--- config.mk ---
export PLATFORM = asap7
export DESIGN_NAME = bin2bcd_display_conv
export DESIGN_NICKNAME = d
export VERILOG_FILES = /design/src/rtl/bin2bcd_display_conv.sv
export SDC_FILE = /design/constraint.sdc
export NUM_CORES = 1
export LEC_CHECK = 0
export BUFFER_PORTS_ARGS = -buffer_cell BUFx4_ASAP7_75t_R
export CAP_MARGIN = 25
export CORE_ASPECT_RATIO = 0.9
export CORE_UTILIZATION = 58
export CORNER = BC
export DETAILED_ROUTE_END_ITERATION = 10
export PLACE_DENSITY_LB_ADDON = 0.2
export SLEW_MARGIN = 10
export SYNTH_ARGS = -nofsm -noshare
export SYNTH_HDL_FRONTEND = slang
export SYNTH_SLANG_ARGS = --single-unit
--- constraint.sdc ---
# times in ps, capacitances in fF
create_clock -name clk -period 475 [get_ports clk]
set_input_delay 47.5 -clock clk [delete_from_list [all_inputs] [get_ports clk]]
set_output_delay 47.5 -clock clk [all_outputs]
set_load 3 [all_outputs]
--- src/rtl/bin2bcd_display_conv.sv ---
// Sequential binary-to-packed-BCD converter (double dabble, one bit per clock)
// feeding the 4-digit seven-segment driver; holds the last result between conversions.
module bin2bcd_display_conv #(
  parameter int          BIN_W       = 16,
  parameter logic [15:0] OVF_PATTERN = 16'hEEEE
) (
  input  logic             clk,
  input  logic             rst_n,
  input  logic             start,
  input  logic [BIN_W-1:0] bin_in,
  output logic             busy,
  output logic             done,
  output logic             overflow,
  output logic [15:0]      bcd_out
);

  // state | meaning
  // IDLE  | waiting for start; result registers hold last value
  // SHIFT | one add-3/shift iteration per clock, BIN_W iterations
  // LOAD  | publish result or overflow pattern, pulse done
  typedef enum logic [1:0] {IDLE, SHIFT, LOAD} state_t;

  localparam int SCR_W = 20 + BIN_W;

  state_t           state, state_nxt;
  logic [SCR_W-1:0] scratch, scratch_adj;
  logic [4:0]       cnt;
  logic             last_shift;

  assign last_shift = (cnt == 5'(BIN_W - 1));

  // Pre-shift correction on all five BCD digits.
  always_comb begin
    scratch_adj = scratch;
    for (int d = 0; d < 5; d++) begin
      if (scratch[BIN_W + 4*d +: 4] >= 4'd5)
        scratch_adj[BIN_W + 4*d +: 4] = scratch[BIN_W + 4*d +: 4] + 4'd3;
    end
  end

  always_ff @(posedge clk or negedge rst_n) begin
    if (!rst_n) state <= IDLE;
    else        state <= state_nxt;
  end

  always_comb begin
    state_nxt = state;
    case (state)
      IDLE:    if (start) state_nxt = SHIFT;
      SHIFT:   if (last_shift) state_nxt = LOAD;
      LOAD:    state_nxt = IDLE;
      default: state_nxt = IDLE;
    endcase
  end

  always_comb begin
    busy = (state != IDLE);
  end

  always_ff @(posedge clk or negedge rst_n) begin
    if (!rst_n) begin
      scratch  <= '0;
      cnt      <= '0;
      done     <= 1'b0;
      overflow <= 1'b0;
      bcd_out  <= 16'h0000;
    end else begin
      done <= 1'b0;
      case (state)
        IDLE: begin
          if (start) begin
            scratch <= {20'd0, bin_in};
            cnt     <= '0;
          end
        end
        SHIFT: begin
          scratch <= {scratch_adj[SCR_W-2:0], 1'b0};
          cnt     <= cnt + 5'd1;
        end
        LOAD: begin
          done <= 1'b1;
          if (scratch[SCR_W-1 -: 4] != 4'd0) begin
            bcd_out  <= OVF_PATTERN;
            overflow <= 1'b1;
          end else begin
            bcd_out  <= scratch[BIN_W +: 16];
            overflow <= 1'b0;
          end
        end
        default: ;
      endcase
    end
  end

endmodule

--- asap7_excerpts/config.mk ---
# Excerpt of asap7/config.mk
# A value set with ?= is a default, which the design's own settings replace.
export DONT_USE_CELLS          = *x1p*_ASAP7* *xp*_ASAP7*
export DONT_USE_CELLS          += SDF* ICG*
export IO_PLACER_H             ?= M4
export IO_PLACER_V             ?= M5
export PLACE_DENSITY ?= 0.60
export MIN_ROUTING_LAYER       ?= M2
export MIN_CLK_ROUTING_LAYER   ?= M4
export MAX_ROUTING_LAYER       ?= M7
--- asap7_excerpts/tech.lef ---
# Excerpt of asap7/lef/asap7_tech_1x_201209.lef
LAYER M1
  TYPE ROUTING ;
  DIRECTION VERTICAL ;
  PITCH 0.036 ;
  WIDTH 0.018 ;
END M1
LAYER M2
  TYPE ROUTING ;
  DIRECTION HORIZONTAL ;
  WIDTH 0.018 ;
  PITCH 0.045 0.036 ;
END M2
LAYER M3
  TYPE ROUTING ;
  DIRECTION VERTICAL ;
  PITCH 0.036 ;
  WIDTH 0.018 ;
END M3
LAYER M4
  TYPE ROUTING ;
  DIRECTION HORIZONTAL ;
  PITCH 0.048 ;
  WIDTH 0.024 ;
END M4
LAYER M5
  TYPE ROUTING ;
  DIRECTION VERTICAL ;
  PITCH 0.048 ;
  WIDTH 0.024 ;
END M5
LAYER M6
  TYPE ROUTING ;
  DIRECTION HORIZONTAL ;
  PITCH 0.064 ;
  WIDTH 0.032 ;
END M6
LAYER M7
  TYPE ROUTING ;
  DIRECTION VERTICAL ;
  PITCH 0.064 ;
  WIDTH 0.032 ;
  TYPE ROUTING ;
  DIRECTION VERTICAL ;
END M7
# Excerpt of asap7/lef/asap7sc7p5t_28_R_1x_220121a.lef
SITE asap7sc7p5t
  CLASS CORE ;
  SIZE 0.054 BY 0.270 ;
END asap7sc7p5t
--- asap7_excerpts/setRC.tcl ---
# Excerpt of asap7/setRC.tcl
# Resistance in kohm and capacitance in fF, per um of wire. Final timing uses extracted values instead.
set_layer_rc -layer M2 -resistance 4.62311E-02 -capacitance 1.84542E-01
set_layer_rc -layer M3 -resistance 3.63251E-02 -capacitance 1.53955E-01
set_layer_rc -layer M4 -resistance 2.03083E-02 -capacitance 1.89434E-01
set_layer_rc -layer M5 -resistance 1.93005E-02 -capacitance 1.71593E-01
set_layer_rc -layer M6 -resistance 1.18619E-02 -capacitance 1.76146E-01
set_layer_rc -layer M7 -resistance 1.25311E-02 -capacitance 1.47030E-01
set_wire_rc -signal -resistance 3.23151E-02 -capacitance 1.73323E-01
set_wire_rc -clock -resistance 5.13971E-02 -capacitance 1.44549E-01
--- asap7_excerpts/cells.lib ---
/* An excerpt, not the whole library; the values are those that the flow read. Cells: for some kinds
   of gate, the type with the most total area after synthesis of run 1. Some cells of the worst
   setup path after synthesis of run 1 are included. Some of that path's arcs have their delay
   table, with only the index points near the path's slews and loads. Where several tables fit an
   arc's edges, the slowest sets its delay; tables that set no delay on this path are left out. The
   other tables are samples, cut to their first index points. Units and nominal conditions, the same
   in each file, are given once. Everything else is left out. */
/* asap7/lib/NLDM/asap7sc7p5t_AO_RVT_FF_nldm_211120.lib.gz */
library (asap7sc7p5t_AO_RVT_FF_nldm_211120) {
  delay_model : table_lookup;
  capacitive_load_unit (1,ff);
  leakage_power_unit : "1pW";
  time_unit : "1ps";
  voltage_unit : "1V";
  nom_temperature : 0;
  nom_voltage : 0.77;
  operating_conditions (PVT_0P77V_0C) {
    process : 1;
    temperature : 0;
    voltage : 0.77;
  }
  lu_table_template (delay_template_7x7_x1) {
    variable_1 : input_net_transition;
    variable_2 : total_output_net_capacitance;
  }
  cell (AOI21x1_ASAP7_75t_R) {
    area : 0.11664;
    leakage_power () {
      value : 80.7926;
    }
    pin (Y) {
      direction : output;
      function : "(!A1 * !B) + (!A2 * !B)";
      timing () {
        related_pin : "B";
        timing_sense : negative_unate;
        timing_type : combinational;
        when : "(A1 * !A2)";
        cell_rise (delay_template_7x7_x1) {
          index_1 ("10, 20, 40");
          index_2 ("0.36, 0.72");
          values ( \
            "8.05003, 9.04459", \
            "10.1169, 11.4443", \
            "12.9424, 14.6526" \
          );
        }
      }
    }
    pin (A1) {
      direction : input;
      capacitance : 1.23979;
      rise_capacitance : 1.22328;
      fall_capacitance : 1.23979;
    }
    pin (A2) {
      direction : input;
      capacitance : 1.08977;
      rise_capacitance : 1.08884;
      fall_capacitance : 1.08977;
    }
    pin (B) {
      direction : input;
      capacitance : 1.24162;
      rise_capacitance : 1.24162;
      fall_capacitance : 1.23913;
    }
  }
}
/* asap7/lib/NLDM/asap7sc7p5t_INVBUF_RVT_FF_nldm_220122.lib.gz */
library (asap7sc7p5t_INVBUF_RVT_FF_nldm_211120) {
  lu_table_template (delay_template_7x7_x1) {
    variable_1 : input_net_transition;
    variable_2 : total_output_net_capacitance;
  }
  cell (BUFx6f_ASAP7_75t_R) {
    area : 0.1458;
    pin (Y) {
      direction : output;
      function : "A";
      timing () {
        related_pin : "A";
        timing_sense : positive_unate;
        timing_type : combinational;
        cell_rise (delay_template_7x7_x1) {
          index_1 ("10, 20, 40");
          index_2 ("5.76, 11.52");
          values ( \
            "14.4453, 17.3573", \
            "17.0001, 19.9247", \
            "20.5212, 23.5191" \
          );
        }
        cell_fall (delay_template_7x7_x1) {
          index_1 ("10, 20, 40");
          index_2 ("2.88, 5.76, 11.52");
          values ( \
            "13.3651, 14.9841, 17.745", \
            "16.4406, 18.0847, 20.795", \
            "20.8547, 22.59, 25.426" \
          );
        }
      }
    }
    pin (A) {
      direction : input;
      capacitance : 1.33316;
      rise_capacitance : 1.33316;
      fall_capacitance : 1.32962;
    }
  }
  cell (INVx1_ASAP7_75t_R) {
    area : 0.04374;
    leakage_power () {
      value : 32.6162;
    }
    pin (Y) {
      direction : output;
      function : "!A";
    }
    pin (A) {
      direction : input;
      capacitance : 0.683716;
      rise_capacitance : 0.683678;
      fall_capacitance : 0.683716;
    }
  }
  cell (INVx4_ASAP7_75t_R) {
    area : 0.08748;
    pin (Y) {
      direction : output;
      function : "!A";
      timing () {
        related_pin : "A";
        timing_sense : negative_unate;
        timing_type : combinational;
        cell_fall (delay_template_7x7_x1) {
          index_1 ("10, 20, 40");
          index_2 ("2.88, 5.76, 11.52");
          values ( \
            "5.67323, 7.83062, 11.2904", \
            "7.1301, 9.94438, 14.2799", \
            "8.92144, 12.7233, 18.5092" \
          );
        }
      }
    }
    pin (A) {
      direction : input;
      capacitance : 2.5933;
      rise_capacitance : 2.5933;
      fall_capacitance : 2.58961;
    }
  }
}
/* asap7/lib/NLDM/asap7sc7p5t_OA_RVT_FF_nldm_211120.lib.gz */
library (asap7sc7p5t_OA_RVT_FF_nldm_211120) {
  lu_table_template (delay_template_7x7_x1) {
    variable_1 : input_net_transition;
    variable_2 : total_output_net_capacitance;
  }
  power_lut_template (power_template_7x7_x1) {
    variable_1 : input_transition_time;
    variable_2 : total_output_net_capacitance;
  }
  cell (OA211x2_ASAP7_75t_R) {
    area : 0.11664;
    leakage_power () {
      value : 109.87;
    }
    pin (Y) {
      direction : output;
      function : "(A1 * B * C) + (A2 * B * C)";
      timing () {
        related_pin : "B";
        timing_sense : positive_unate;
        timing_type : combinational;
        when : "(A1 * A2 * C)";
        cell_fall (delay_template_7x7_x1) {
          index_1 ("5, 10");
          index_2 ("1.44, 2.88");
          values ( \
            "25.5709, 28.4498", \
            "27.1545, 30.0301" \
          );
        }
      }
      internal_power () {
        related_pin : "C";
        when : "(!A1 * A2 * B)";
        rise_power (power_template_7x7_x1) {
          index_1 ("5, 10, 20");
          index_2 ("1.44, 2.88");
          values ( \
            "0.241871, 0.248194", \
            "0.239628, 0.245737", \
            "0.236844, 0.242005" \
          );
        }
      }
    }
    pin (A1) {
      direction : input;
      capacitance : 0.541166;
      rise_capacitance : 0.536639;
      fall_capacitance : 0.541166;
    }
    pin (A2) {
      direction : input;
      capacitance : 0.570419;
      rise_capacitance : 0.570067;
      fall_capacitance : 0.570419;
    }
    pin (B) {
      direction : input;
      capacitance : 0.437017;
      rise_capacitance : 0.437017;
      fall_capacitance : 0.430291;
    }
    pin (C) {
      direction : input;
      capacitance : 0.447261;
      rise_capacitance : 0.447261;
      fall_capacitance : 0.439142;
    }
  }
}
/* asap7/lib/NLDM/asap7sc7p5t_SIMPLE_RVT_FF_nldm_211120.lib.gz */
library (asap7sc7p5t_SIMPLE_RVT_FF_nldm_250407) {
  cell (OR3x1_ASAP7_75t_R) {
    area : 0.08748;
    cell_leakage_power : 72.8067;
    leakage_power () {
      value : 72.8067;
    }
    pin (Y) {
      direction : output;
      function : "(A) + (B) + (C)";
    }
    pin (A) {
      direction : input;
      capacitance : 0.653695;
      rise_capacitance : 0.653695;
      fall_capacitance : 0.652467;
    }
    pin (B) {
      direction : input;
      capacitance : 0.613187;
      rise_capacitance : 0.60146;
      fall_capacitance : 0.613187;
    }
    pin (C) {
      direction : input;
      capacitance : 0.646268;
      rise_capacitance : 0.633163;
      fall_capacitance : 0.646268;
    }
  }
}
/* asap7/lib/NLDM/asap7sc7p5t_SEQ_RVT_FF_nldm_220123.lib */
library (asap7sc7p5t_SEQ_RVT_FF_nldm_220123) {
  lu_table_template (delay_template_7x7) {
    variable_1 : input_net_transition;
    variable_2 : total_output_net_capacitance;
  }
  power_lut_template (passive_power_template_7x1) {
    variable_1 : input_transition_time;
  }
  cell (DFFASRHQNx1_ASAP7_75t_R) {
    area : 0.37908;
    leakage_power () {
      value : 190.671;
    }
    pin (QN) {
      direction : output;
      function : "IQN";
      timing () {
        related_pin : "CLK";
        timing_sense : non_unate;
        timing_type : rising_edge;
        cell_rise (delay_template_7x7) {
          index_1 ("5, 10");
          index_2 ("1.44, 2.88, 5.76");
          values ( \
            "40.4758, 46.3054, 55.9834", \
            "42.001, 47.8334, 57.5094" \
          );
        }
      }
    }
    pin (CLK) {
      direction : input;
      capacitance : 0.503152;
      rise_capacitance : 0.503152;
      fall_capacitance : 0.502958;
      internal_power () {
        when : "(!D * !RESETN * !SETN * !QN)";
        rise_power (passive_power_template_7x1) {
          index_1 ("5, 10, 20");
          values ( \
            "0.3345, 0.32966, 0.324972" \
          );
        }
      }
    }
    pin (D) {
      direction : input;
      capacitance : 0.623429;
      rise_capacitance : 0.623429;
      fall_capacitance : 0.620511;
    }
    pin (RESETN) {
      direction : input;
      capacitance : 0.802909;
      rise_capacitance : 0.802909;
      fall_capacitance : 0.800303;
    }
    pin (SETN) {
      direction : input;
      capacitance : 1.16446;
      rise_capacitance : 1.16211;
      fall_capacitance : 1.16446;
    }
    ff (IQN,IQNN) {
      clear : "!SETN";
      clocked_on : "CLK";
      next_state : "!D";
      preset : "!RESETN";
    }
  }
}
### The excerpt's cells in the synthesized netlist of run 1

Cells by type:

| library cell | count | total area (µm²) |
|---|---|---|
| DFFASRHQNx1 | 61 | 23.124 |
| OA211x2 | 20 | 2.333 |
| INVx1 | 48 | 2.100 |
| OR3x1 | 21 | 1.837 |
| AOI21x1 | 15 | 1.750 |
| BUFx6f | 3 | 0.437 |
| INVx4 | 2 | 0.175 |
| types not in the excerpt (22) | 130 | 13.953 |
| total | 300 | 45.708 |

### Cell delays on the worst setup path before layout of run 1

OpenSTA, ideal clock, no wires.

| start of the path | value |
|---|---|
| path kind | reg2reg |
| clock arrival at the launching flip-flop | 0.0 ps |

Arcs:

| library cell | timing arc | transitions | input transition (ps) | fanout | load capacitance (fF) | cell delay (ps) |
|---|---|---|---|---|---|---|
| DFFASRHQNx1 | CLK -> QN | rise -> rise | 0.0 | 2 | 3.55 | 47.0 |
| BUFx6f | A -> Y | rise -> rise | 31.3 | 10 | 7.98 | 20.1 |
| INVx4 | A -> Y | rise -> fall | 12.0 | 9 | 6.37 | 8.6 |
| OA21x2 | A1 -> Y | fall -> fall | 10.8 | 8 | 4.34 | 22.8 |
| BUFx6f | A -> Y | fall -> fall | 15.2 | 10 | 5.09 | 16.2 |
| OA211x2 | B -> Y | fall -> fall | 7.9 | 1 | 1.24 | 26.1 |
| AOI21x1 | B -> Y | fall -> rise | 10.8 | 1 | 0.62 | 9.0 |

| end of the path | value |
|---|---|
| data arrival time | 149.8 ps |
| data required time | 459.9 ps |
| setup slack | 310.0 ps |

==> run_results.csv, run 1 <==
group,metric,value,unit
status,status,"finished, final reports clean",
setup_path,worstSetupEndpointType,"register",
power_and_ir_drop,p_leak,22.72,nW
grt,grt_overflow_total,0,
cells_and_area,nNetsFinal,402,
routing,wl_per_cell,1.685,um
routing,dr.pass1.iters,4,
floorplan,die_w,11.36,um
synthesis,ys_types,29,
timing,finalClockSkew,3.718,ps
setup_path,cp.arrival,298,ps
timing,max_clock_freq,3738,MHz
power_and_ir_drop,power_density,17670,nW/um2
synthesis,synth_seq_cells,61,
cells_and_area,fillers,413,
timing,finalMaxSlewViolations,0,
min_path,holdCritPathClass,"in -> async",
synthesis,synth.cell_area,45.71,um2
grt,track_usage,0.08322,
clocking,clkLatencyLatePin,45,ps
floorplan,rows,30,
clocking,cts_num_sinks,61,
grt,grt_pass1_wl,1.260,mm
setup_path,path_max_fanout,30,
synthesis,synthTopCellsByArea,"DFFASRHQNx1, OA211x2, INVx1",
clocking,ctsHoldBuffers,0,
floorplan,dieHeight,10.42,um
setup_path,worst_ep_required_time,506,ps
synthesis,synth-xor-area-share,0.01404,
placed_design,gp_congestion,0.5325,
clocking,cts_setup_buffers,0,
routing,antenna_left,0,
floorplan,core_area,75.23,um2
timing,hold_slack,10.84,ps
setup_path,crit_end,"scratch[35]$_DFFE_PN0P_",
synthesis,synth_comb_area_leader,"compound AO/OA/AOI/OAI gates",
floorplan,pin_count,38,
grt,grt_max_degree,62,
synthesis,async_flop_share,1.000,
synthesis,synthAdderAreaFrac,0,
placed_design,dp_hpwl,521.9,um
grt,grt_pass1_vias,2810,
setup_path,path_depth,4,
synthesis,synthTopCellsByCount,"DFFASRHQNx1, INVx1, OR3x1",
floorplan,dieArea,118.4,um2
routing,vias,2993,
timing,worst_pin_slew,196.0,ps
routing,routed_wl,753,um
setup_path,worstReg2RegEnd,"scratch[35]$_DFFE_PN0P_",
synthesis,yosysTopAreaCellShare,0.5059,
cells_and_area,post-route-util,0.7074,
setup_path,max_stage_delay,95,ps
routing,drt-initial-drc-count,126,
setup_path,crit_family,"compound AO/OA/AOI/OAI gates",
synthesis,yosysMostFrequentCell,"DFFASRHQNx1",
clocking,cts_buffer_depth,2,
synthesis,synth_top_area_cell,"DFFASRHQNx1",
timing,finalCritPeriodShare,0.5632,
clocking,cts-root-buf,"BUFx2",
timing,max_slew_margin,0.3874,
job,maxCapViolCount,0,
synthesis,yosysSeqAreaShare,0.5059,
timing,fin_crit,267.5,ps
cells_and_area,area_growth,16.43,%
setup_path,cp-startpoint,"state[0]$_DFFE_PN0P_",
setup_path,timing.rr.start,"state[0]$_DFFE_PN0P_",
timing,setup_tns,0,ps
clocking,clk_pin_slew,22,ps
synthesis,synth_cells,300,
timing,grt_setup_unrepaired,"no",
synthesis,ys_warn_count,1,
setup_path,crit_buf_inv,1,
setup_path,cp_cell_sequence,"INVx4 -> OAI21x1 -> NOR2x1 -> OAI21x1",
synthesis,avgSynthCellArea,0.1524,um2
setup_path,r2r_slack,207,ps
setup_path,path_class,"reg -> reg",
setup_path,start_kind,"register",
clocking,cts_tree,"built",
setup_path,reg2reg_depth,4,
synthesis,synth-simple-area-share,0.1113,
placed_design,io_buffer_count,37,
setup_path,crit_path_frequent_cell,"OAI21x1",
power_and_ir_drop,peakVddDrop,4886,uV
cells_and_area,n_antenna_cell,0,
routing,vias_per_cell,6.696,
timing,setup_viol_count_final,0,
synthesis,synth_compound_area_frac,0.2692,
timing,finalHoldViolCount,0,
clocking,htree_num_levels,3,
setup_path,cpMaxStageDelayCell,"DFFASRHQNx1",
floorplan,initial_core_util,0.6076,
synthesis,ys.flop_type,"DFFASRHQNx1",
clocking,cts_resized,0,
clocking,cts_buffers,9,
routing,drcViolationCount,0,
cells_and_area,drive_gt1_frac,0.2377,
==> state kept, by name, indices dropped and copies added (netlist names) <==
register  flops
scratch      36
bcd_out      16
cnt           5
state         2
done          1
overflow      1
==> cell usage in the layout, fill, tap and decap left out, types with 2 or more instances in the layout <==
| cell type | Yosys | routed |
|---|---|---|
| XNOR2x2 | 4 | 4 |
| AOI21x1 | 15 | 15 |
| OR3x1 | 21 | 21 |
| DFFASRHQNx1 | 61 | 61 |
| AND3x1 | 2 | 2 |
| BUFx4 | 0 | 37 |
| AO21x1 | 18 | 18 |
| OA211x2 | 20 | 20 |
| BUFx2 | 16 | 12 |
| AOI22x1 | 12 | 12 |
| AND4x1 | 5 | 5 |
| OAI22x1 | 14 | 14 |
| BUFx12 | 0 | 2 |
| OA21x2 | 9 | 9 |
| OAI21x1 | 8 | 8 |
| INVx4 | 2 | 2 |
| OR4x1 | 2 | 2 |
| NAND2x1 | 12 | 12 |
| AND2x2 | 2 | 2 |
| NOR2x1 | 8 | 8 |
| AO32x1 | 5 | 5 |
| INVx1 | 48 | 48 |
| TIEHIx1 | 1 | 61 |
| AO221x1 | 2 | 2 |
==> cell families after synthesis <==
group / count (synthesis)
flip-flops: 61
AO/OA/AOI/OAI: 104
buffers and inverters: 76
AND/OR/NAND/NOR: 54
other: 1
XOR/XNOR: 4
==> worst min-delay path by stage <==
stage | startpoint | end | slack (ps) | cells after the start
6_report | rst_n | scratch[4]$_DFFE_PN0P_ | 11 | 1
3_5_place_dp | bcd_out[13]$_DFFE_PN0P_ | bcd_out[13]$_DFFE_PN0P_ | 39 | 1
5_1_grt | rst_n | scratch[4]$_DFFE_PN0P_ | 20 | 1
2_1_floorplan | rst_n | bcd_out[0]$_DFFE_PN0P_ | 31 | 0
3_3_place_gp | bcd_out[11]$_DFFE_PN0P_ | bcd_out[11]$_DFFE_PN0P_ | 39 | 1
4_1_cts | rst_n | scratch[3]$_DFFE_PN0P_ | 22 | 1
==> cell type report <==
type / instances / area [um2] / share of cell area
Tap cell: 60 / 1.750 / 0.03288
Multi-Input combinational cell: 162 / 18.04 / 0.3389
Inverter: 51 / 2.347 / 0.04411
Timing Repair Buffer: 37 / 3.776 / 0.07096
Clock buffer: 15 / 1.516 / 0.02849
Tie cell: 61 / 2.668 / 0.05014
Sequential cell: 61 / 23.12 / 0.4345
==> stage by stage <==
stage / cells / setup slack (ps) / power (mW) / cell area, um2
floorplan: 360 / 310.0 / 0.7643 / 48.33
global placement: 432 / 214.4 / 0.8009 / 51.70
detailed placement: 432 / 212.9 / 0.8088 / 51.70
CTS: 447 / 208.1 / 0.9406 / 53.22
global route: 447 / 199.2 / 0.9723 / 53.22
finish: 447 / 207.5 / 0.9406 / 53.22
==> power by group <==
part,total [mW],switching [mW],internal [mW]
logic,0.413,0.182,0.231
clock network,0.136,0.0656,0.0706
registers,0.392,0.112,0.280
==> worst register-to-register path, stage delays in order, from the launching register on <==
cell and delay [ps]:
DFFASRHQNx1 95, INVx4 21, OAI21x1 91, NOR2x1 33
OAI21x1 13
==> metal layers <==
| metal | routed length [um] | vias up | track usage |
|---|---|---|---|
| M4 | 63 | 36 | 0.02720 |
| M5 | 30 | 0 | 0.03360 |
| M6 | 0 | 0 | 0 |
| M2 | 281 | 1672 | 0.1921 |
| M7 | 0 | - | 0 |
| M1 | - | 1135 | - |
| M3 | 377 | 150 | 0.1587 |
No activity file was read; power rests on OpenSTA's default activity.
==> inputs of run 2 (changes only) <==
Settings changed: ABC_AREA set to 1.
Clock period 475 ps to 250 ps, I/O delays scaled along.
==> run_results.csv, run 2 <==
group,metric,value,unit
synthesis,synthTopCellsByArea,"DFFASRHQNx1, OAI21x1, AOI21x1",
timing,finalClockSkew,4.050,ps
clocking,clkLatencyLatePin,45,ps
timing,setup_viol_count_final,0,
power_and_ir_drop,power_density,35900,nW/um2
clocking,cts_num_sinks,61,
cells_and_area,top_regs,"scratch: 36 flops, bcd_out: 16 flops, cnt: 5 flops",
clocking,cts_setup_buffers,0,
synthesis,synthAdderAreaFrac,0,
floorplan,pin_count,38,
synthesis,ys.flop_type,"DFFASRHQNx1",
timing,worst_pin_slew,139.5,ps
floorplan,rows,32,
setup_path,cp.arrival,239,ps
setup_path,worst_ep_required_time,283,ps
synthesis,synth_compound_area_frac,0.2256,
setup_path,cp_cell_sequence,"INVx3 -> NAND2x2 -> BUFx24 -> NAND2x1 -> OAI21x1 -> AO21x2",
power_and_ir_drop,p_leak,26.81,nW
power_and_ir_drop,p_comb_frac,0.508,
clocking,cts_buffers,9,
power_and_ir_drop,p_clk_frac,0.130,
grt,grt_overflow_total,0,
cells_and_area,area_growth,15.78,%
power_and_ir_drop,p_seq_frac,0.362,
synthesis,yosysSeqAreaShare,0.4559,
synthesis,synth_seq_cells,61,
routing,drcViolationCount,0,
routing,wl_m2,316,um
setup_path,path_max_fanout,34,
power_and_ir_drop,peakVddDrop,13790,uV
routing,dr.pass1.iters,2,
timing,max_slew_margin,0.5640,
routing,antenna_left,0,
cells_and_area,largest_register_ffs,36,
clocking,cts-root-buf,"BUFx2",
cells_and_area,fillers,439,
timing,finalMaxSlewViolations,0,
synthesis,synth_top_area_cell,"DFFASRHQNx1",
synthesis,yosysTopAreaCellShare,0.4559,
clocking,htree_num_levels,3,
setup_path,path_class,"reg -> reg",
power_and_ir_drop,cell_internal_pwr,1.182,mW
clocking,cts_tree,"built",
setup_path,start_kind,"register",
placed_design,placed_cells,482,
timing,grt_setup_unrepaired,"no",
placed_design,gp_congestion,0.5550,
grt,grt_max_degree,62,
synthesis,ys_types,30,
placed_design,placed_cell_area,56.93,um2
placed_design,dp_hpwl,564.3,um
synthesis,synth-simple-area-share,0.1880,
routing,vias_per_cell,6.298,
synthesis,synth-xor-area-share,0.03478,
floorplan,dieHeight,10.87,um
cells_and_area,nNetsFinal,450,
min_path,holdCritPathClass,"in -> async",
power_and_ir_drop,switchingPower,926.7,uW
grt,grt_pass1_vias,2921,
clocking,cts_buffer_depth,2,
timing,finalCritPeriodShare,0.8251,
synthesis,synthTopCellsByCount,"DFFASRHQNx1, INVx1, NOR2x1",
routing,wl_per_cell,1.604,um
synthesis,yosysMostFrequentCell,"DFFASRHQNx1",
routing,wl_m3,387,um
timing,max_clock_freq,4848,MHz
placed_design,io_buffer_count,37,
setup_path,worstSetupEndpointType,"register",
cells_and_area,n_antenna_cell,0,
routing,routed_wl,802,um
cells_and_area,final_cell_area,58.73,um2
timing,setup_tns,0,ps
setup_path,cpMaxStageDelayCell,"DFFASRHQNx1",
cells_and_area,drive_gt1_frac,0.2064,
floorplan,die_w,11.86,um
routing,wl_m4,65,um
routing,vias,3149,
cells_and_area,instances_no_fill,500,
synthesis,avgSynthCellArea,0.1466,um2
power_and_ir_drop,netSwitchingFraction,0.4395,
timing,fin_crit,206.3,ps
cells_and_area,largest_register,"scratch",
clocking,cts_resized,0,
timing,finalHoldViolCount,0,
status,status,"finished, final reports clean",
grt,track_usage,0.07996,
power_and_ir_drop,p_total,2.108,mW
cells_and_area,layout_common_cells,"DFFASRHQNx1, TIEHIx1, INVx1",
routing,drt-initial-drc-count,89,
clocking,clk_pin_slew,23,ps
synthesis,synth.cell_area,50.72,um2
synthesis,synth_cells,346,
grt,grt_pass1_wl,1.334,mm
floorplan,dieArea,128.9,um2
floorplan,initial_core_util,0.5974,
floorplan,core_area,84.91,um2
job,maxCapViolCount,0,
synthesis,synth_comb_area_leader,"compound AO/OA/AOI/OAI gates",
synthesis,ys_warn_count,1,
synthesis,async_flop_share,1.000,
setup_path,max_stage_delay,64,ps
-- run 2: changes by cell type after synthesis, moves of 7 or more --
| cell | previous run | this run |
|---|---|---|
| NOR2x1 | 8 | 36 |
| OAI21x1 | 8 | 33 |
| NAND2x1 | 12 | 34 |
| OR3x1 | 21 | 0 |
| OA211x2 | 20 | 0 |
| AOI21x1 | 15 | 29 |
| AOI22x1 | 12 | 0 |
| NOR3x1 | 0 | 10 |
| XOR2x2 | 0 | 10 |
| OA21x2 | 9 | 2 |
| OAI22x1 | 14 | 7 |
| OR2x2 | 0 | 7 |
-- run 2: area by class of cell --
class                           instances  area (um2)  share of cell area
Tie cell                               61       2.668             0.04543
Clock buffer                           14       1.487             0.02532
Timing Repair Buffer                   42       4.593             0.07820
Inverter                               46       2.085             0.03550
Multi-Input combinational cell        210       22.74              0.3873
Clock inverter                          2      0.1604            0.002731
Sequential cell                        61       23.12              0.3937
Tap cell                               64       1.866             0.03178
-- run 2: critical path, delay by kind of cell (launching register included) --
| family | cells | cell delay [ps] |
|---|---|---|
| flip-flops | 1 | 64 |
| AND/OR/NAND/NOR | 2 | 43 |
| buffers and inverters | 2 | 50 |
| AO/OA/AOI/OAI | 2 | 23 |
-- run 2: per-stage QoR --
step | worst slack, ps | hold slack (ps) | util
after floorplan | 85.24 | 8.097 | -
after global placement | 55.39 | 39.67 | 0.6705
after detailed placement | 53.50 | 40.35 | 0.6705
after CTS | 50.53 | 6.609 | 0.6916
after global routing | 41.94 | 4.524 | 0.6916
final | 43.72 | 1.806 | 0.6916
-- run 2: timing repair --
action,CTS,global route
setup endpoints to repair,0,0
hold endpoints to repair,5,0
hold buffers,2,0
-- run 2: cells by family (layout without fill, tap and decap cells) --
| kind of cell | after synthesis | in the layout |
|---|---|---|
| AO/OA/AOI/OAI | 102 | 102 |
| AND/OR/NAND/NOR | 97 | 97 |
| buffers and inverters | 74 | 104 |
| flip-flops | 61 | 61 |
| XOR/XNOR | 11 | 11 |
| other | 1 | 61 |
-- run 2: path summary, 6_finish.rpt --
check / from / to / slack (ps) / cells after the start
setup / recovery: state[0]$_DFFE_PN0P_ / scratch[10]$_DFFE_PN0P_ / 44 / 6
hold reg to reg: overflow$_DFFE_PN0P_ / overflow$_DFFE_PN0P_ / 40 / 1
setup reg to reg: state[0]$_DFFE_PN0P_ / scratch[10]$_DFFE_PN0P_ / 44 / 6
hold / removal: rst_n / scratch[14]$_DFFE_PN0P_ / 2 / 2
min in group clk: bin_in[0] / scratch[0]$_DFFE_PN0P_ / 7 / 3
max in group asynchronous: rst_n / bcd_out[2]$_DFFE_PN0P_ / 206 / 2
-- run 2: layer usage --
metal,share of wire,track usage,vias to the layer above
M7,0,0,-
M6,0,0,0
M5,0.040,0.03302,0
M4,0.081,0.02310,36
M3,0.48,0.1456,166
M2,0.39,0.1952,1743
M1,-,-,1204
-- run 2: power groups by stage --
stage	Sequential [mW]	Combinational (mW)	Clock [mW]
after floorplan	0.669	1.04	0
after global placement	0.768	1.06	0
after detailed placement	0.773	1.07	0
after CTS	0.762	1.08	0.274
after global routing	0.774	1.12	0.286
final	0.763	1.07	0.273
